`config.mk`:
```
export PLATFORM = asap7
export DESIGN_NAME = apu_frame_counter
export DESIGN_NICKNAME = d
export VERILOG_FILES = /design/src/rtl/apu_frame_counter.sv
export SDC_FILE = /design/constraint.sdc
export NUM_CORES = 1
export LEC_CHECK = 0
export BUFFER_PORTS_ARGS = -buffer_cell BUFx4_ASAP7_75t_R
export CAP_MARGIN = 20
export CORE_MARGIN = 1
export CORE_UTILIZATION = 25
export CORNER = TC
export CTS_BUF_LIST = BUFx2_ASAP7_75t_R BUFx4_ASAP7_75t_R BUFx8_ASAP7_75t_R
export DETAILED_ROUTE_END_ITERATION = 7
export SLEW_MARGIN = 10
export SYNTH_ARGS = -nofsm -noshare
export SYNTH_HDL_FRONTEND = slang
export SYNTH_SLANG_ARGS = --single-unit
```
`constraint.sdc`:
```
# times in ps, capacitances in fF
create_clock -name CLK -period 895 [get_ports CLK]
set_input_delay 0 -clock CLK [delete_from_list [all_inputs] [get_ports CLK]]
set_output_delay 0 -clock CLK [all_outputs]
set_load 10 [all_outputs]
```
`src/rtl/apu_frame_counter.sv`:
```
// APU frame counter: divides ACLK1 ticks into quarter/half-frame strobes (nLFO1/nLFO2) in 4-step or
// 5-step mode programmed by $4017. Define FRAME_IRQ_EN to build the frame interrupt flag and n_IRQ.
module apu_frame_counter #(
  parameter int STEP_PERIOD = 3728,
  parameter int CNT_W       = 15
) (
  input  logic       CLK,
  input  logic       n_RES,
  input  logic       ACLK1,
  input  logic       W4017,
  input  logic [7:0] DB,
  input  logic       n_R4015,
  output logic       nLFO1,
  output logic       nLFO2,
  output logic       INT_FF,
  output logic       n_IRQ
);

  typedef enum logic {
    MODE_4STEP = 1'b0,
    MODE_5STEP = 1'b1
  } seq_mode_e;

  localparam logic [CNT_W-1:0] STEP1 = CNT_W'(1 * STEP_PERIOD);
  localparam logic [CNT_W-1:0] STEP2 = CNT_W'(2 * STEP_PERIOD);
  localparam logic [CNT_W-1:0] STEP3 = CNT_W'(3 * STEP_PERIOD);
  localparam logic [CNT_W-1:0] STEP4 = CNT_W'(4 * STEP_PERIOD);
  localparam logic [CNT_W-1:0] STEP5 = CNT_W'(5 * STEP_PERIOD);

  seq_mode_e        mode_q, mode_d;
  logic [CNT_W-1:0] cnt_q, cnt_d, cnt_inc;
  logic             pend_q, pend_d;
  logic             lfo1_n_q, lfo1_n_d;
  logic             lfo2_n_q, lfo2_n_d;
  logic [4:0]       step_hit;
  logic             quarter, half, frame_end;
  logic             frame_irq_set;

  always_comb begin
    // NOTE: every signal written here gets a default first, so no path leaves one unassigned
    // and no latch is inferred.
    cnt_inc       = cnt_q + CNT_W'(1);
    step_hit      = {cnt_inc == STEP5, cnt_inc == STEP4, cnt_inc == STEP3,
                     cnt_inc == STEP2, cnt_inc == STEP1};
    quarter       = 1'b0;
    half          = 1'b0;
    frame_end     = 1'b0;
    cnt_d         = cnt_q;
    pend_d        = pend_q;
    mode_d        = mode_q;
    lfo1_n_d      = lfo1_n_q;
    lfo2_n_d      = lfo2_n_q;
    frame_irq_set = 1'b0;

    if (mode_q == MODE_4STEP) begin
      quarter   = |step_hit[3:0];
      half      = step_hit[1] | step_hit[3];
      frame_end = step_hit[3];
    end else begin
      quarter   = (|step_hit[2:0]) | step_hit[4];
      half      = step_hit[1] | step_hit[4];
      frame_end = step_hit[4];
    end

    // Strobes are held from one tick to the next, so they only change on a tick.
    if (ACLK1) begin
      lfo1_n_d = 1'b1;
      lfo2_n_d = 1'b1;
      if (pend_q) begin
        // A pending restart takes this tick outright; any step due now is dropped.
        cnt_d  = '0;
        pend_d = 1'b0;
        if (mode_q == MODE_5STEP) begin
          lfo1_n_d = 1'b0;
          lfo2_n_d = 1'b0;
        end
      end else begin
        cnt_d    = frame_end ? '0 : cnt_inc;
        lfo1_n_d = ~quarter;
        lfo2_n_d = ~half;
        frame_irq_set = frame_end && (mode_q == MODE_4STEP);
      end
    end

    // A write landing on a tick edge is only latched; its restart waits for the next tick.
    if (W4017) begin
      mode_d = seq_mode_e'(DB[7]);
      pend_d = 1'b1;
    end
  end

  always_ff @(posedge CLK or negedge n_RES) begin
    // NOTE: sequential state uses non-blocking assignments so every register samples the
    // pre-edge values and simulation order cannot change the result.
    if (!n_RES) begin
      cnt_q    <= '0;
      mode_q   <= MODE_4STEP;
      pend_q   <= 1'b0;
      lfo1_n_q <= 1'b1;
      lfo2_n_q <= 1'b1;
    end else begin
      cnt_q    <= cnt_d;
      mode_q   <= mode_d;
      pend_q   <= pend_d;
      lfo1_n_q <= lfo1_n_d;
      lfo2_n_q <= lfo2_n_d;
    end
  end

  assign nLFO1 = lfo1_n_q;
  assign nLFO2 = lfo2_n_q;

`ifdef FRAME_IRQ_EN
  logic inhibit_q, inhibit_d;
  logic int_q, int_d;

  always_comb begin
    inhibit_d = W4017 ? DB[6] : inhibit_q;
    int_d     = int_q;
    if (!n_R4015 || (W4017 && DB[6])) begin
      int_d = 1'b0;
    end
    // Setting the flag beats any clear on the same edge.
    if (frame_irq_set && !inhibit_q) begin
      int_d = 1'b1;
    end
  end

  always_ff @(posedge CLK or negedge n_RES) begin
    if (!n_RES) begin
      inhibit_q <= 1'b0;
      int_q     <= 1'b0;
    end else begin
      inhibit_q <= inhibit_d;
      int_q     <= int_d;
    end
  end

  assign INT_FF = int_q;
  assign n_IRQ  = ~(int_q & ~inhibit_q);

  logic unused_db;
  assign unused_db = ^DB[5:0];
`else
  assign INT_FF = 1'b0;
  assign n_IRQ  = 1'b1;

  logic unused_irq;
  assign unused_irq = ^{DB[6:0], n_R4015, frame_irq_set};
`endif

endmodule
```
Word level (Yosys, flattened, before mapping)
Index checks and enable logic that the tools add are counted.

cells by class
  bitwise logic cells = 5
  eq/ne operators = 5
  reduce and logical (&&, ||, !) cells = 3
  mux-type cells = 10
  $add $sub $neg = 1

operator list
  kind                   count
  $eq 15x14->1 const B   2
  $mux 15                2
  $add 15x1->15 const B  1
  $eq 15x12->1 const B   1
  $eq 15x13->1 const B   1
  $eq 15x15->1 const B   1
  $mux 1                 8
  $reduce_or 4->1        1
  $or 1x1->1             3
  $reduce_or 3->1        1
  $not 1->1              2
  $reduce_bool 2->1      1

word-level totals
  input port bits = 13
  logic and storage cells = 29
  bits in registers = 19
  output and inout port bits = 4

Depth between registers and ports, before layout
  depth after elaboration = 7
  mapped depth = 9

Worst setup path before layout
OpenSTA, ideal clock, no wires.

  kind = reg2reg
  from = register cnt_q[0]
  to = register lfo1_n_q (netlist: nLFO1)
  path slack = 514.5 ps
  setup time = 8.5 ps
  period minus slack after synthesis = 380.5 ps
  arrival time = 372.0 ps
  buffers on the path = 2
  stages on the path, launching flop included = 10
  path through = DFFASRHQNx1 -> BUFx6f -> OR4x1 -> BUFx6f -> OR5x1 -> OA21x2 -> OR4x1 -> OA33x2 -> AO221x1 -> OA211x2

between the ends
  word-level cells in the longest chain between the ends = 7

RTL lines
  item                                  RTL line  RTL
  start, declared                       31        logic [CNT_W-1:0] cnt_q, cnt_d, cnt_inc;
  start signal, assigned                102       cnt_q <= cnt_d;
  $add 15x1->15 *                       42        cnt_inc = cnt_q + CNT_W'(1);
  $eq 15x12->1 (tied with other cells)  44        cnt_inc == STEP2, cnt_inc == STEP1};
  $reduce_or 3->1                       60        quarter = (|step_hit[2:0]) | step_hit[4];
  $or 1x1->1                            60
  $mux 1 *                              55        if (mode_q == MODE_4STEP) begin
  $not 1->1 *                           79        lfo1_n_d = ~quarter;
  $mux 1 *                              69        if (pend_q) begin
  end signal, assigned                  105       lfo1_n_q <= lfo1_n_d;
  end, declared                         33        logic lfo1_n_q, lfo1_n_d;

Every way passes the cells marked *; elsewhere a longest branch is shown, timed or not.
A chain may end at the register's enable or synchronous reset.

Worst setup path in the final report
Ends and elaborated chain as after synthesis.

==> results.md <==
| Stage | Parameter | This run |
|---|---|---|
| final layout | Non-filler instance count after layout | 239 |
| critical path | Cell at the slowest stage of the critical path | DFFASRHQNx1 |
| synth | Cells after Synth | 148 |
| cts | Post-CTS clock slew at the launch and capture registers of the worst setup and hold paths | 33 ps |
| critical path | Cell seen most often among critical-path stages | OR4x1 |
| critical path | Crit Path Max Fanout | 12 |
| cts | TritonCTS clock tree | done |
| placed design | Number of placed instances with taps included | 226 |
| power | Worst supply voltage drop on vdd | 0.000440 V |
| critical path | Worst Path Required | 942 ps |
| detailed routing | Routed WL | 368 µm |
| critical path | Biggest cell delay along the critical path | 94 ps |
| run | Max capacitance violation total | 0 |
| power | Sequential Power Share | 48.4% |
| placed design | Final weighted congestion in routability-driven placement | 0.527 |
| floorplan | IO Pins | 17 |
| sta | Relative slew slack | 68.0% |
| power | Net switching fraction of the power | 38.0% |
| grt | Global routing usage summed across all routing layers | 3.97% |
| critical path | Cells traversed along the worst timing path | OR4x1 -> OR4x1 -> XNOR2x1 -> OR4x1 -> OA33x2 -> AO221x1 -> OA211x2 |
| sta | Post-route setup TNS | 0 ps |
| floorplan | FP Rows | 32 |
| sta | Count of final max-slew check failures | 0 |
| final layout | Share of layout cells above drive strength 1 | 24.6% |
| critical path | Crit path capture type | register |
| final layout | Number of diodes added for antenna fixing | 0 |
| cts | Post-CTS resize count | 0 |
| synth | Post-synthesis sequential area ratio | 36.8% |
| synth | Async set-or-reset flop fraction in the synthesized netlist | 100% |
| critical path | Startpoint Class | register |
| critical path | CP bufs+invs | 0 |
| placed design | Count of buffers from port buffering | 6 |
| power | Internal power summed over all cells | 0.0000270 W |
| critical path | Critical path's top delay family | simple AND/OR/NAND/NOR gates |
| sta | Transition time of the tightest slew-check pin | 102 ps |
| worst hold path | Kind of path behind the tightest hold check | in2reg |
| sta | Setup-violating endpoint count in the final report | 0 |
| synth | Post-Synthesis Cell Area | 19.6 µm² |
| synth | Count of state elements after synthesis | 19 |
| status | Result of the run | completed |
| synth | Predominant post-synthesis flop cell | DFFASRHQNx1 |
| final layout | Final standard cell area without fillers | 22.8 µm² |
| power | Net Sw Power | 0.0000165 W |
| power | Combinational group share of total power | 22.8% |
| detailed routing | Remaining antenna violation count after routing | 0 |
| power | Total leakage power | 15.3 nW |
| detailed routing | First-pass iteration count of the detailed router | 3 |
| detailed routing | M2 layer wirelength in the final routing | 157 µm |
| final layout | Layout fillers | 392 |
| cts | CTS sink cnt | 19 |
| sta | Fin. Hold Viols | 0 |
| detailed routing | Drt wl/cell | 1.54 µm |
| floorplan | Chip height | 10.9 µm |
| floorplan | Initial Util | 25.8% |
| sta | RSZ-0062 raised after global routing | false |
| final layout | Signed area change from the synthesized netlist to the final layout | 16.5% |
| critical path | Type of the worst setup path | reg2reg |
| floorplan | Core ar. | 76.0 µm² |
| cts | Deepest clock path buffer count | 2 |
| detailed routing | M3 WL | 174 µm |
| floorplan | DIE WIDTH | 10.9 µm |
| grt | Vias in the first global route | 1323 |
| detailed routing | Mean number of vias per cell | 6.23 |
| cts | H-tree levels | 1 |
| cts | CTS root buf | BUFx2 |
| grt | Total congestion overflow after global routing | 0 |
| placed design | Cell area after placement | 21.9 µm² |
| grt | Pin count of the biggest net entering global routing | 20 |
| grt | Global-route wire length before repair | 622 µm |
| cts | Source-to-sink clock delay at the later pin of the worst-skew pair | 47 ps |
| sta | Clock tree skew after final layout | 3.96 ps |
| critical path | Arr. time, crit path | 472 ps |
| detailed routing | Total via count after detailed routing | 1489 |
| placed design | Estimated wirelength of the detail-placed design | 268 µm |
| sta | Period minus WS final | 425 ps |
| synth | Number of distinct standard cells referenced by the synthesized netlist | 30 |
| sta | F_max | 2350 MHz |
| synth | Average footprint of a synthesized cell | 0.132 µm² |
| power | PD cells | 1910 mW/mm² |
| detailed routing | DRC violation count after routing | 0 |
| final layout | Net total in the final layout | 189 |
| power | Power share of the clock group | 28.9% |
| detailed routing | Initial detailed-routing violation count | 20 |
| detailed routing | Routed length on M4 | 29 µm |
| cts | Total CTS buffers | 3 |
| synth | Number of warnings issued by yosys | 1 |
| floorplan | Die ar. | 118 µm² |
| sta | Tcrit/Tclk final | 47.5% |
==> worst paths after layout <==
kind / start / to / slack (ps) / depth (start not counted)
worst max-delay path: cnt_q[0] / nLFO1 / 470 / 7
worst min-delay path: ACLK1 / nLFO2 / 5 / 3
worst max register to register: cnt_q[0] / nLFO1 / 470 / 7
worst min register to register: cnt_q[6] / cnt_q[6] / 67 / 1
max in group asynchronous: n_RES / nLFO2 / 834 / 4
min in group asynchronous: n_RES / cnt_q[12] / 9 / 4
==> cell usage after synthesis, types with 2 or more instances <==
cell / n / area [µm²]
OAI22x1: 3 / 0.437
INVx1: 17 / 0.744
BUFx2: 6 / 0.437
AO32x1: 4 / 0.467
NAND2x1: 5 / 0.437
AND2x2: 6 / 0.525
DFFASRHQNx1: 19 / 7.20
BUFx3: 2 / 0.175
AND3x1: 2 / 0.175
AND4x1: 5 / 0.510
XNOR2x2: 6 / 0.962
AO221x1: 3 / 0.437
OR5x1: 3 / 0.350
AO21x1: 14 / 1.22
OAI21x1: 4 / 0.467
OA211x2: 3 / 0.350
OA21x2: 5 / 0.510
OR4x1: 11 / 1.12
BUFx6f: 2 / 0.292
OR3x1: 12 / 1.05
OR2x2: 2 / 0.175
NOR2x1: 6 / 0.525
==> through the flow <==
stage / util, % / total power [W] / hold WS (ps) / setup WS (ps)
floorplan: - / 0.0000299 / -26.7 / 515
global placement: 28.8 / 0.0000309 / 10.6 / 474
detailed placement: 28.8 / 0.0000309 / 10.7 / 473
CTS: 30.0 / 0.0000439 / 4.53 / 471
global route: 30.0 / 0.0000452 / 4.14 / 460
finish: 30.0 / 0.0000436 / 4.73 / 470
==> area by class of cell <==
class / count / area (µm²) / share of cell area, %
inverter: 17 / 0.744 / 3.26
multi-input combinational: 99 / 10.5 / 46.2
clock buffer: 4 / 0.292 / 1.28
timing repair buffer: 15 / 1.27 / 5.56
tap: 64 / 1.87 / 8.17
tie: 21 / 0.919 / 4.02
sequential: 19 / 7.20 / 31.5
==> layout by cell type, fill, tap and decap left out <==
master / Yosys / routed
TIEHIx1: 1 / 20
DFFASRHQNx1: 19 / 19
INVx1: 17 / 17
AO21x1: 14 / 14
BUFx2: 6 / 13
OR3x1: 12 / 12
OR4x1: 11 / 11
AND2x2: 6 / 6
NOR2x1: 6 / 6
XNOR2x2: 6 / 6
BUFx4: 0 / 6
NAND2x1: 5 / 5
OA21x2: 5 / 5
AND4x1: 5 / 5
OAI21x1: 4 / 4
AO32x1: 4 / 4
OR5x1: 3 / 3
OA211x2: 3 / 3
OAI22x1: 3 / 3
AO221x1: 3 / 3
OR2x2: 2 / 2
AND3x1: 2 / 2
NOR3x1: 1 / 1
XNOR2x1: 1 / 1
XOR2x2: 1 / 1
OA33x2: 1 / 1
AOI211x1: 1 / 1
TIELOx1: 1 / 1
==> per-layer routing <==
layer / global-route usage [%] / share of wire, % / vias up
M1: - / - / 562
M2: 9.47 / 43 / 847
M3: 7.74 / 47 / 71
M4: 1.20 / 7.9 / 9
M5: 0.868 / 1.6 / 0
M6: 0 / 0 / 0
M7: 0 / 0 / -
==> registers in the layout, summed over array words and instances, names as in the netlist <==
register  flops
cnt_q        15
mode_q        1
nLFO1         1
nLFO2         1
pend_q        1
==> power by group through the flow <==
stage                     clock network, W  registers (W)   logic [W]
after detailed placement                 0      0.0000216  0.00000927
final                            0.0000126      0.0000211  0.00000992
after global placement                   0      0.0000216  0.00000926
after floorplan                          0      0.0000196   0.0000103
after CTS                        0.0000129      0.0000210  0.00000995
after global routing             0.0000134      0.0000212   0.0000105
==> worst min-delay path, cell delays in order <==
cell    delay [ps]
BUFx2           15
BUFx4           30
OA21x2          26
==> timing repair <==
action                    in CTS  in global routing
hold buffers                   9                  0
setup buffers                  0                  0
hold endpoints to repair      28                  0
==> cells by family (layout without fill, tap and decap cells) <==
| logic type | count (synthesis) | count (layout) | synth area share (%) |
|---|---|---|---|
| and+or+nand+nor | 53 | 53 | 25.7 |
| xor gates and xnor gates | 8 | 8 | 6.62 |
| other | 2 | 21 | 0.446 |
| DFF | 19 | 19 | 36.8 |
| buffers and inverters | 28 | 36 | 9.00 |
| AOI/OAI and AO/OA | 38 | 38 | 21.5 |
(Power assumes the default switching activity.)
